==> src/rtl/regfile_read_arbiter.sv <==
// regfile_read_arbiter
//   Shares one combinational register-file read port between two requesters
//   (A and B) using round-robin arbitration. The read result lands in a
//   one-entry response buffer one cycle after the grant.
//
// Ports
//   clock, ctrl_reset                     : clock, synchronous active-high reset
//   req_a_valid/req_a_reg/req_a_ready     : requester A read handshake
//   req_b_valid/req_b_reg/req_b_ready     : requester B read handshake
//   ctrl_readReg / data_readReg           : regfile read address / read data
//   ctrl_writeEnable/ctrl_writeReg/
//   data_writeReg                         : snoop of the regfile write port
//   rsp_valid/rsp_id/rsp_reg/rsp_data/
//   rsp_ready                             : response handshake (rsp_id 0=A, 1=B)
//
// Configuration
//   REGFILE_ARB_BYPASS_EN : when defined, a same-cycle write to the granted
//                           (nonzero) register is forwarded into the response.
//                           When undefined, the pre-write read data is used.

module regfile_read_arbiter (
    input  logic        clock,
    input  logic        ctrl_reset,

    input  logic        req_a_valid,
    input  logic [4:0]  req_a_reg,
    output logic        req_a_ready,

    input  logic        req_b_valid,
    input  logic [4:0]  req_b_reg,
    output logic        req_b_ready,

    output logic [4:0]  ctrl_readReg,
    input  logic [31:0] data_readReg,

    input  logic        ctrl_writeEnable,
    input  logic [4:0]  ctrl_writeReg,
    input  logic [31:0] data_writeReg,

    output logic        rsp_valid,
    output logic        rsp_id,
    output logic [4:0]  rsp_reg,
    output logic [31:0] rsp_data,
    input  logic        rsp_ready
);

    typedef enum logic {
        EMPTY = 1'b0,
        FULL  = 1'b1
    } state_e;

    state_e      state_q, state_d;
    logic        last_q;            // last granted requester: 0=A, 1=B
    logic        rsp_id_q;
    logic [4:0]  rsp_reg_q;
    logic [31:0] rsp_data_q;

    logic        slot_free;
    logic        grant;
    logic        grant_b;
    logic [4:0]  grant_reg;
    logic [31:0] grant_data;

    // The buffer can accept a new entry when it is empty or is being drained
    // in this same cycle, which gives back-to-back responses.
    assign slot_free = (state_q == EMPTY) || rsp_ready;

    always_comb begin
        grant      = 1'b0;
        grant_b    = 1'b0;
        grant_reg  = '0;
        grant_data = '0;
        state_d    = state_q;

        if (!ctrl_reset && slot_free && (req_a_valid || req_b_valid)) begin
            grant = 1'b1;
            // B wins when it is the only requester, or on a tie when A was
            // granted last.
            grant_b   = req_b_valid && (!req_a_valid || !last_q);
            grant_reg = grant_b ? req_b_reg : req_a_reg;
        end

        if (grant_reg != 5'd0) begin
`ifdef REGFILE_ARB_BYPASS_EN
            if (ctrl_writeEnable && (ctrl_writeReg == grant_reg))
                grant_data = data_writeReg;
            else
                grant_data = data_readReg;
`else
            grant_data = data_readReg;
`endif
        end

        case (state_q)
            EMPTY:   if (grant) state_d = FULL;
            FULL:    if (rsp_ready && !grant) state_d = EMPTY;
            default: state_d = EMPTY;
        endcase
    end

`ifndef REGFILE_ARB_BYPASS_EN
    // Write-snoop ports have no function in this build.
    logic unused_snoop;
    assign unused_snoop = ^{ctrl_writeEnable, ctrl_writeReg, data_writeReg};
`endif

    always_ff @(posedge clock) begin
        if (ctrl_reset) begin
            state_q    <= EMPTY;
            last_q     <= 1'b1;
            rsp_id_q   <= 1'b0;
            rsp_reg_q  <= '0;
            rsp_data_q <= '0;
        end else begin
            state_q <= state_d;
            if (grant) begin
                last_q     <= grant_b;
                rsp_id_q   <= grant_b;
                rsp_reg_q  <= grant_reg;
                rsp_data_q <= grant_data;
            end
        end
    end

    assign req_a_ready  = grant && !grant_b;
    assign req_b_ready  = grant &&  grant_b;
    assign ctrl_readReg = grant_reg;

    assign rsp_valid = (state_q == FULL);
    assign rsp_id    = rsp_id_q;
    assign rsp_reg   = rsp_reg_q;
    assign rsp_data  = rsp_data_q;

endmodule

==> config.mk <==
export PLATFORM = asap7
export DESIGN_NAME = regfile_read_arbiter
export DESIGN_NICKNAME = d
export VERILOG_FILES = /design/src/rtl/regfile_read_arbiter.sv
export SDC_FILE = /design/constraint.sdc
export NUM_CORES = 1
export LEC_CHECK = 0
export BUFFER_PORTS_ARGS = -buffer_cell BUFx3_ASAP7_75t_R
export CAP_MARGIN = 20
export CORE_ASPECT_RATIO = 1.4
export CORE_MARGIN = 1
export CORE_UTILIZATION = 43
export CORNER = BC
export CTS_CLUSTER_DIAMETER = 20
export DETAILED_ROUTE_END_ITERATION = 12
export PLACE_DENSITY = 0.86
export SLEW_MARGIN = 20
export SYNTH_ARGS = -nofsm -noshare
export SYNTH_HDL_FRONTEND = slang
export SYNTH_SLANG_ARGS = --single-unit
export TNS_END_PERCENT = 100
==> constraint.sdc <==
# times in ps, capacitances in fF
create_clock -name clock -period 240 [get_ports clock]
set_clock_uncertainty 5 [all_clocks]
set_input_delay 24 -clock clock [delete_from_list [all_inputs] [get_ports clock]]
set_output_delay 24 -clock clock [all_outputs]
set_load 3 [all_outputs]
# Yosys cells after proc, flatten, opt, wreduce, memory -nomap -nowiden
# Cells that the tools add are included.
dict set report totals {
  reg_bits 40
  out_inout_bits 46
  word_cells 29
  input_bits 85
}
dict set report op_classes {
  reduce_logical 15
  bitwise 1
  mux 8
}
# cell n
set op_table {}
lappend op_table {{$mux 32} 1}
lappend op_table {{$mux 5} 2}
lappend op_table {{$logic_and 1x1->1} 6}
lappend op_table {{$logic_not 1->1} 5}
lappend op_table {{$reduce_bool 5->1} 1}
lappend op_table {{$mux 1} 4}
lappend op_table {{$logic_or 1x1->1} 3}
lappend op_table {{$pmux 1 s2} 1}
lappend op_table {{$not 1->1} 1}

# Logic depth before layout (Yosys ltp)
# Gate-level depths: netlist of run 1.
dict set report logic_depth {
  ltp_word 9
  mapped_depth 9
  depth_no_buf 5
}

# Least setup slack after synthesis of run 1
# Ideal clock, no wire load.
dict set report synth_path {
  kind {register to register}
  from {reg state_q, in the netlist rsp_valid}
  to {reg rsp_data_q[0], in the netlist rsp_data[0]}
  path_stages_with_launch 9
  arrival_ps 203.3
  required_time_ps 227.7
  slack_ps 24.4
  path_buffers 3
  setup_ps 7.3
  synth_period_minus_slack_ps 215.6
  cell_sequence {DFFHQNx1 > OR2x6 > AND4x1 > BUFx6f > AO32x1 > BUFx6f > OR4x2 > BUFx6f > AO22x2}
}
dict set report synth_via {
  elab_chain_cells 7
  elab_cells_between_ends 8
  classes_between {3 x mux; 1 x bitwise; 4 x reduce/logical}
}
# element line
set synth_lines {}
lappend synth_lines {{start, declared} 52} ;# state_e state_q, state_d;
lappend synth_lines {{start signal, assigned} 115} ;# state_q <= state_d;
lappend synth_lines {{$not 1->1} --}
lappend synth_lines {{$logic_or 1x1->1} 66} ;# assign slot_free = (state_q == EMPTY) || rsp_ready;
lappend synth_lines {{$logic_and 1x1->1 (2 in a row)} 75} ;# if (!ctrl_reset && slot_free && (req_a_valid || req_b_valid)) begin
lappend synth_lines {{$mux 5} 75}
lappend synth_lines {{named net ctrl_readReg[2]} 33} ;# output logic [4:0] ctrl_readReg,
lappend synth_lines {{$reduce_bool 5->1} 83} ;# if (grant_reg != 5'd0) begin
lappend synth_lines {{$mux 32} 83}
lappend synth_lines {{end signal, assigned} 120} ;# rsp_data_q <= grant_data;
lappend synth_lines {{end, declared} 56} ;# logic [31:0] rsp_data_q;
# The timed path passes the listed nets, and every way through them passes these cells.
# A chain may end at the register's enable or synchronous reset.

# Worst setup path after layout of run 1
dict set report layout_path {
  from {reg state_q, in the netlist rsp_valid}
  to {out ctrl_readReg[2]}
}
dict set report layout_via {
  elab_chain_cells 5
}
# element line
set layout_lines {}
lappend layout_lines {{$not 1->1} --}
lappend layout_lines {{$logic_or 1x1->1} 66}
lappend layout_lines {{$logic_and 1x1->1 (2 in a row)} 75}
lappend layout_lines {{$mux 5} 75}
lappend layout_lines {{end, declared} 33}
# No other way between the ends.

==> qor.csv, run 1 <==
stage,metric,value,unit
drt,M3 routed WL,274,um
clocking,Longest Clk Path Bufs,2,
yosys,register area share after synthesis,49.0,%
clocking,Clock Latency Late Sink,39,ps
sta,Worst Tran Pin Value,84.4,ps
floorplan,Row Count,32,
drt,DRT M2 WL,187,um
drt,DRT Wirelength,558,um
clocking,Post-CTS Setup Bufs,0,
drt,Via density,5.45,
place,Buffers on Ports,92,
layout,share of cells above drive strength 1,66.6,%
yosys,Post-synth top flop,DFFHQNx1,
drt,M4 Wirelength,55,um
critical_path,critical path class,register to output pin,
sta,final hold vios,0,
clocking,hold buffer count at cts,35,
global_route,first-pass GRT wire length,882,um
sta,Final Setup Violations,0,
floorplan,IO Count,131,
drt,vias,1978,
layout,max reg flops,32,
sta,Fin Setup TNS,0,ps
drt,DRC Markers,0,
critical_path,FF-to-FF path depth,6,
sta,Final min period,221,ps
critical_path,crit-path max FO,6,
floorplan,Starting Density,44.0,%
clocking,H-tree depth,2,
drt,ANT nets after route,0,
yosys,yosys warns,1,
critical_path,CP endpoint,ctrl_readReg[2],
floorplan,die area,89.6,um^2
power,"IR drop worst, VDD",4.22,mV
job,max cap viols,0,
place,DP Wirelength,402,um
clocking,PostCTS Resize Cnt,0,
clocking,TritonCTS clock tree,done,
sta,Worst slew margin,73.6,%
sta,fin. max-slew vios,0,
outcome,status,"complete, no violations",
floorplan,Core ar.,54.1,um^2
critical_path,r2r setup slk,19,ps
sta,RSZ-0062 raised after global routing,false,
yosys,unique cell type count in the Yosys netlist,22,
layout,filler cell count,256,
hold_path,Hold/Removal Path Class,primary input to register,
critical_path,r2r endpoint,rsp_data[14],
clocking,root buf cell,BUFx2,
drt,Iteration-0 DRC Markers,13,
place,GPL Wtd Cong,0.505,
yosys,Post-synth ARST share,0,%
critical_path,Setup crit end kind,output pin,
yosys,Post-Synthesis Cells,167,
drt,drt pass-1 iters,2,
yosys,Post-Syn Nets,252,
power,P per Cell Area,18000,mW/mm^2
layout,area grow syn2layout,53.1,%
drt,DR WL/cell,1.54,um
sta,fmax,4520,MHz
yosys,register bit count reported by yosys,40,
power,LEAKAGE,21.4,nW
critical_path,arrival time at the worst endpoint,192,ps
critical_path,Worst Path Required,211,ps
layout,Antenna Cells,0,
clocking,CTS Buf Count,5,
floorplan,Die Width,8.29,um
global_route,total gr overflow,0,
yosys,post-synthesis cell area,23.8,um^2
clocking,"Reg clk slew, reported paths",28,ps
critical_path,reg-to-reg startpoint,rsp_valid,
clocking,Clock Sinks,40,
global_route,largest net degree at the start of global routing,33,
sta,"Period Utilization, post-route",92.2,%
sta,final hold slack,1.75,ps
floorplan,die height,10.8,um
layout,fin nets,383,
yosys,Post-Syn Area per Cell,0.143,um^2
global_route,vias in the first global route,1986,
global_route,gr usage total,7.85,%
critical_path,Crit. Startpoint,rsp_valid,
critical_path,startpoint types,register,
-- worst max-delay path, stage by stage, from the launching register on --
cell and delay (ps):
DFFHQNx1 49, OR2x6 21, AND4x1 34, AO32x1 30, BUFx3 18
-- metal layers --
layer | vias up | global-route usage, % | share of wire, %
M1 | 814 | - | -
M2 | 972 | 14.5 | 34
M3 | 138 | 16.7 | 49
M4 | 54 | 3.14 | 9.9
M5 | 0 | 3.98 | 7.2
M6 | 0 | 0 | 0
M7 | - | 0 | 0
-- cells by family (layout without fill, tap and decap cells) --
| logic type | count (synthesis) | count (layout) | share of synthesized area, % |
|---|---|---|---|
| compound gates | 54 | 54 | 30.0 |
| buf+inv | 53 | 185 | 13.2 |
| flops | 40 | 40 | 49.0 |
| simple gates | 20 | 20 | 7.89 |
-- cells in the mapped netlist, types with 2 or more instances --
library cell | count | share of area, %
AND2x2 | 9 | 3.3
AO21x1 | 2 | 0.73
AO22x1 | 2 | 1.1
AO22x2 | 30 | 18
AO32x1 | 3 | 1.5
AOI211x1 | 2 | 1.5
BUFx2 | 5 | 1.5
BUFx4f | 2 | 0.98
BUFx6f | 5 | 3.1
DFFHQNx1 | 40 | 49
INVx1 | 40 | 7.3
NOR2x1 | 5 | 1.8
OA211x2 | 5 | 2.4
OA21x2 | 8 | 3.4
OR3x1 | 2 | 0.73
-- worst min path at each step --
stage / start / end / slack (ps) / cells after the start
floorplan: ctrl_reset / rsp_valid / 14 / 1
global placement: ctrl_reset / rsp_valid / 30 / 2
detailed placement: ctrl_reset / rsp_valid / 30 / 2
CTS: data_readReg[17] / rsp_data[17] / 1 / 3
global route: data_readReg[8] / rsp_data[8] / 0.1 / 3
finish: data_readReg[20] / rsp_data[20] / 2 / 3
-- area by class of cell --
cell class / count / area, um^2 / area share (%)
Tap cell: 64 / 1.87 / 5.12
Sequential cell: 40 / 11.7 / 32.0
Multi-Input combinational cell: 74 / 9.03 / 24.8
Clock inverter: 1 / 0.0729 / 0.200
Clock buffer: 7 / 0.671 / 1.84
Inverter: 41 / 1.81 / 4.96
Timing Repair Buffer: 136 / 11.4 / 31.1
-- metrics by stage --
| step | instance area (um^2) | total power, mW | util (%) | std cells | setup slack (ps) |
|---|---|---|---|---|---|
| final | 36.5 | 0.658 | 67.4 | 363 | 18.8 |
| after global placement | 32.7 | 0.502 | 60.5 | 314 | 17.9 |
| after global routing | 36.5 | 0.676 | 67.4 | 363 | 14.4 |
| after detailed placement | 32.7 | 0.504 | 60.5 | 314 | 16.9 |
| after CTS | 36.0 | 0.658 | 66.6 | 357 | 19.1 |
| after floorplan | 23.8 | 0.430 | - | 167 | 24.4 |
-- power breakdown --
part           switching (mW)  total (mW)  internal [mW]
Combinational          0.0967       0.210          0.113
Sequential            0.00904       0.299          0.290
Clock                  0.0841       0.148         0.0640
-- layout by cell type (no fill, tap or decap), types with 2 or more instances in the layout --
cell type and n:
DFFHQNx1 40, OA211x2 5, OR3x1 2, NOR2x1 5, BUFx2 47, AO22x1 2
AND2x2 9, INVx1 40, OA21x2 8, AO21x1 2, AO32x1 3, AO22x2 30
BUFx3 94, AOI211x1 2
No activity file was read; power rests on OpenSTA's default activity.
==> run 2, diff against run 1 <==
--- a/config.mk
+++ b/config.mk
@@ -7,7 +7,6 @@
 export LEC_CHECK = 0
 export BUFFER_PORTS_ARGS = -buffer_cell BUFx3_ASAP7_75t_R
 export CAP_MARGIN = 20
-export CORE_ASPECT_RATIO = 1.4
 export CORE_MARGIN = 1
 export CORE_UTILIZATION = 43
 export CORNER = BC
==> qor.csv, run 2 (synthesized netlist as in run 1, its figures left out) <==
stage,metric,value,unit,change
sta,Fin Setup TNS,0,ps,unchanged
layout,area grow syn2layout,54.3,%,
place,Post-Place Cells,304,,-3.2%
layout,"leading cell type in the layout, fill and taps excluded",BUFx3,,
clocking,TritonCTS clock tree,done,,
clocking,Post-CTS Setup Bufs,0,,unchanged
critical_path,reg-to-reg startpoint,rsp_valid,,
critical_path,Worst Path Required,274,ps,+63 ps
power,LEAKAGE,21.6,nW,+1.3%
critical_path,startpoint types,register,,
drt,Via density,5.49,,+0.71%
drt,DRC Markers,0,,unchanged
drt,ANT nets after route,0,,unchanged
critical_path,FF-to-FF path depth,6,,unchanged
place,Setup WS pre-CTS,12.5,ps,-4.47 ps
layout,max reg flops,32,,unchanged
sta,fmax,4440,MHz,-1.8%
floorplan,Die Width,9.44,um,+14%
layout,"commonest cells after routing, fill and taps aside","BUFx3 (95), BUFx2 (56), INVx1 (40), DFFHQNx1 (40), AO22x2 (30)",,
global_route,largest net degree at the start of global routing,33,,unchanged
global_route,first-pass GRT wire length,865,um,-1.9%
layout,"Core Util, Final",68.2,%,+0.80 points
layout,fin nets,393,,+2.6%
clocking,CTS Buf Count,5,,unchanged
sta,worst setup margin,14.8,ps,-4.04 ps
clocking,root buf cell,BUFx2,,
critical_path,arrival time at the worst endpoint,259,ps,+67 ps
place,Area after DPL,32.4,um^2,-1.1%
global_route,total gr overflow,0,,unchanged
drt,DRT M2 WL,201,um,+7.5%
place,Buffers on Ports,92,,unchanged
critical_path,critical path class,register to register,,
layout,share of cells above drive strength 1,67.6,%,+1.1 points
floorplan,die area,89.2,um^2,-0.46%
sta,Worst Tran Pin Value,90.1,ps,+5.64 ps
sta,fin. max-slew vios,0,,unchanged
critical_path,crit-path max FO,21,,+15
job,max cap viols,0,,unchanged
drt,DRT Wirelength,556,um,-0.36%
critical_path,r2r setup slk,15,ps,-4 ps
clocking,Clock Latency Late Sink,39,ps,about the same
drt,M4 Wirelength,57,um,+3.6%
sta,final hold vios,0,,unchanged
floorplan,Row Count,27,,-16%
power,Final Power,0.648,mW,-1.5%
floorplan,IO Count,131,,unchanged
critical_path,CP endpoint,rsp_data[13],,
sta,Final Setup Violations,0,,unchanged
clocking,hold buffer count at cts,35,,unchanged
global_route,vias in the first global route,1967,,-0.96%
critical_path,Crit. Startpoint,rsp_valid,,
power,P per Cell Area,17600,mW/mm^2,-2.3%
sta,RSZ-0062 raised after global routing,false,,
drt,M3 routed WL,251,um,-8.4%
floorplan,Starting Density,44.2,%,+0.16 points
floorplan,Core ar.,53.9,um^2,-0.35%
sta,Worst slew margin,71.9,%,-1.8 points
sta,Final min period,225,ps,+4.04 ps
outcome,status,"complete, no violations",,
clocking,Longest Clk Path Bufs,2,,unchanged
global_route,gr usage total,7.53,%,-0.32 points
drt,vias,1992,,+0.71%
place,DP Wirelength,394,um,-1.9%
clocking,"Reg clk slew, reported paths",28,ps,about the same
sta,final hold slack,2.08,ps,+0.329 ps
drt,Iteration-0 DRC Markers,45,,+32
drt,drt pass-1 iters,3,,+1
critical_path,Setup crit end kind,register,,
hold_path,Hold/Removal Path Class,primary input to register,,
floorplan,die height,9.44,um,-13%
layout,filler cell count,273,,+6.6%
sta,"Period Utilization, post-route",93.9,%,+1.7 points
clocking,H-tree depth,2,,unchanged
layout,Non-Filler Instances,363,,unchanged
layout,Antenna Cells,0,,unchanged
power,"IR drop worst, VDD",3.48,mV,-17%
place,GPL Wtd Cong,0.513,,+1.6%
layout,design area,36.8,um^2,+0.84%
drt,DR WL/cell,1.53,um,-0.36%
critical_path,r2r endpoint,rsp_data[13],,
clocking,PostCTS Resize Cnt,0,,unchanged
clocking,Clock Sinks,40,,unchanged
## run 2: metal layers
layer  vias to the layer above  share of wire, %  global-route usage, %
M1                         834                 -                      -
M2                         981                36                   15.4
M3                         127                45                   13.9
M4                          50                10                   4.16
M5                           0               8.1                   3.67
M6                           0                 0                      0
M7                           -                 0                      0
## run 2: worst max-delay path, cell delays in order (launching register included)
cell and delay [ps]:
DFFHQNx1 48, OR2x6 25, OA211x2 33, OA211x2 30, OR4x2 32, BUFx3 26
AO22x1 24
## run 2: final cells by class
type,count,area (um^2),area share (%)
Timing Repair Buffer,146,12.0,32.7
Sequential cell,40,11.7,31.7
Multi-Input combinational cell,74,9.03,24.5
Inverter,41,1.81,4.92
Tap cell,54,1.57,4.28
Clock buffer,7,0.598,1.63
Clock inverter,1,0.0729,0.198
## run 2: power by group
group | switching [mW] | leakage [nW] | total [mW] | internal [mW]
clock | 0.0860 | 0.440 | 0.137 | 0.0506
sequential | 0.00912 | 6.35 | 0.300 | 0.290
combinational | 0.0966 | 14.9 | 0.212 | 0.115
## run 2: how the worst min path moves through the flow
stage,from,endpoint,slack (ps),cells past startpoint
3_3_place_gp,ctrl_reset,rsp_valid,30,2
3_5_place_dp,ctrl_reset,rsp_valid,29,2
5_1_grt,data_readReg[23],rsp_data[23],0.01,3
6_report,data_readReg[27],rsp_data[27],2,3
2_1_floorplan,ctrl_reset,rsp_valid,14,1
4_1_cts,data_readReg[2],rsp_data[2],1,3
==> run 3, diff against run 2 <==
--- a/config.mk
+++ b/config.mk
@@ -7,12 +7,14 @@
 export LEC_CHECK = 0
 export BUFFER_PORTS_ARGS = -buffer_cell BUFx3_ASAP7_75t_R
 export CAP_MARGIN = 20
+export CELL_PAD_IN_SITES_DETAIL_PLACEMENT = 1
+export CELL_PAD_IN_SITES_GLOBAL_PLACEMENT = 1
 export CORE_MARGIN = 1
-export CORE_UTILIZATION = 43
+export CORE_UTILIZATION = 31
 export CORNER = BC
 export CTS_CLUSTER_DIAMETER = 20
 export DETAILED_ROUTE_END_ITERATION = 12
-export PLACE_DENSITY = 0.86
+export PLACE_DENSITY = 0.85
 export SLEW_MARGIN = 20
 export SYNTH_ARGS = -nofsm -noshare
 export SYNTH_HDL_FRONTEND = slang
==> qor.csv, run 3 (synthesized netlist as in run 1, its figures left out) <==
stage,metric,value,unit,change
critical_path,crit-path max cell delay,48,ps,about the same
clocking,H-tree depth,2,,unchanged
sta,Final Setup Violations,0,,unchanged
critical_path,critical path class,register to register,,
sta,Fin Setup TNS,0,ps,unchanged
global_route,total gr overflow,0,,unchanged
clocking,PostCTS Resize Cnt,0,,unchanged
global_route,vias in the first global route,2087,,+6.1%
sta,final hold slack,2.78,ps,+0.701 ps
outcome,status,"complete, no violations",,
floorplan,Core ar.,75.1,um^2,+39%
power,"IR drop worst, VDD",3.74,mV,+7.4%
critical_path,Worst Path Required,275,ps,about the same
sta,"Period Utilization, post-route",95.8,%,+2.0 points
layout,fin nets,397,,+1.0%
sta,fmax,4350,MHz,-2.1%
clocking,TritonCTS clock tree,done,,
critical_path,arrival time at the worst endpoint,265,ps,+6 ps
sta,RSZ-0062 raised after global routing,false,,
power,Net Sw Frac,29.2,%,-0.46 points
layout,share of cells above drive strength 1,68.1,%,+0.41 points
place,Area after DPL,32.6,um^2,+0.81%
place,Post-Place Cells,313,,+3.0%
layout,max reg flops,32,,unchanged
power,Comb power frac,32.4,%,-0.3 points
critical_path,Critical Path Most Common Cell,OA211x2,,
power,P per Cell Area,17700,mW/mm^2,+0.68%
place,DP Wirelength,439,um,+11%
hold_path,Hold/Removal Path Class,primary input to register,,
layout,"leading cell type in the layout, fill and taps excluded",BUFx3,,
drt,DRC Markers,0,,unchanged
power,Flop pwr share,45.1,%,-1.1 points
layout,Non-Filler Instances,377,,+3.9%
drt,Via density,5.36,,-2.3%
layout,"Core Util, Final",49.9,%,-18 points
global_route,first-pass GRT wire length,964,um,+11%
critical_path,crit-path max FO,32,,+52%
floorplan,die area,116,um^2,+30%
clocking,"Reg clk slew, reported paths",28,ps,about the same
clocking,Clock Sinks,40,,unchanged
floorplan,die height,10.8,um,+14%
floorplan,Starting Density,31.7,%,-12 points
drt,DRT Wirelength,650,um,+17%
sta,fin. max-slew vios,0,,unchanged
sta,Worst slew margin,69.7,%,-2.1 points
power,Final Power,0.665,mW,+2.6%
sta,worst setup margin,10.0,ps,-4.75 ps
drt,ANT nets after route,0,,unchanged
layout,area grow syn2layout,57.3,%,
place,Setup WS pre-CTS,16.0,ps,+3.52 ps
drt,drt pass-1 iters,2,,-1
sta,final hold vios,0,,unchanged
clocking,Longest Clk Path Bufs,2,,unchanged
critical_path,startpoint types,register,,
global_route,largest net degree at the start of global routing,33,,unchanged
floorplan,Row Count,32,,+19%
critical_path,worst path bufs/invs,1,,unchanged
power,LEAKAGE,22.0,nW,+1.5%
critical_path,Worst path top cell family by delay,compound AO/OA/AOI/OAI gates,,
drt,Iteration-0 DRC Markers,33,,-27%
clocking,CTS Buf Count,5,,unchanged
sta,Worst Tran Pin Value,96.9,ps,+6.80 ps
critical_path,Setup crit end kind,register,,
drt,vias,2022,,+1.5%
clocking,Clock Latency Late Sink,39,ps,about the same
layout,design area,37.5,um^2,+1.9%
critical_path,critical path cell sequence,"OR2x6, OA211x2, OA211x2, OR4x2, BUFx6f, AO22x2",,
drt,DR WL/cell,1.72,um,+13%
place,GPL Wtd Cong,0.520,,+1.4%
floorplan,IO Count,131,,unchanged
power,P_int,0.471,mW,+3.3%
critical_path,"Slowest-stage cell, CP",DFFHQNx1,,
clocking,root buf cell,BUFx2,,
power,clock share of power,22.6,%,+1.5 points
job,max cap viols,0,,unchanged
layout,Antenna Cells,0,,unchanged
floorplan,Die Width,10.8,um,+14%
power,P_sw,0.194,mW,+1.0%
sta,Final min period,230,ps,+4.75 ps
global_route,gr usage total,6.71,%,-0.82 points
place,Buffers on Ports,92,,unchanged
layout,"commonest cells after routing, fill and taps aside","BUFx3 (93), BUFx2 (62), INVx1 (40), DFFHQNx1 (40), AO22x2 (30)",,
## run 3: cell types whose count changed in the layout (fill, tap and decap cells not counted), sizes merged
cell  previous run  this run
BUF            153       157
## run 3: path summary, 6_finish.rpt
check,startpoint,end,slack [ps],depth (start not counted)
setup / recovery,rsp_valid,rsp_data[15],10,6
hold / removal,data_readReg[6],rsp_data[6],3,3
setup reg to reg,rsp_valid,rsp_data[15],10,6
hold reg to reg,rsp_id,rsp_id,36,1
## run 3: tightest hold or removal path, stage by stage
cell	delay (ps)
BUFx2	10
BUFx3	11
AO22x2	14
## run 3: metal layers
metal,routed length (um),up-vias,global-route usage (%)
M2,234,1007,12.2
M3,315,119,14.3
M1,-,842,-
M6,0,0,0
M7,0,-,0
M5,44,0,2.76
M4,55,54,3.52
## run 3: cell type report
cell class	count	area (um^2)
Multi-Input combinational cell	74	9.03
Tap cell	64	1.87
Clock buffer	7	0.671
Inverter	41	1.81
Sequential cell	40	11.7
Clock inverter	1	0.0729
Fill cell	545	37.6
Timing Repair Buffer	150	12.4
## run 3: power groups by stage
stage / sequential [mW] / combinational (mW) / clock, mW
floorplan: 0.308 / 0.122 / 0
global placement: 0.309 / 0.193 / 0
detailed placement: 0.309 / 0.195 / 0
CTS: 0.300 / 0.209 / 0.153
global route: 0.301 / 0.224 / 0.160
finish: 0.300 / 0.215 / 0.150
## run 3: what timing repair did
action                    4_1_cts  5_1_grt
hold buffers                   35       21
hold endpoints to repair       35       21
setup buffers                   0        0
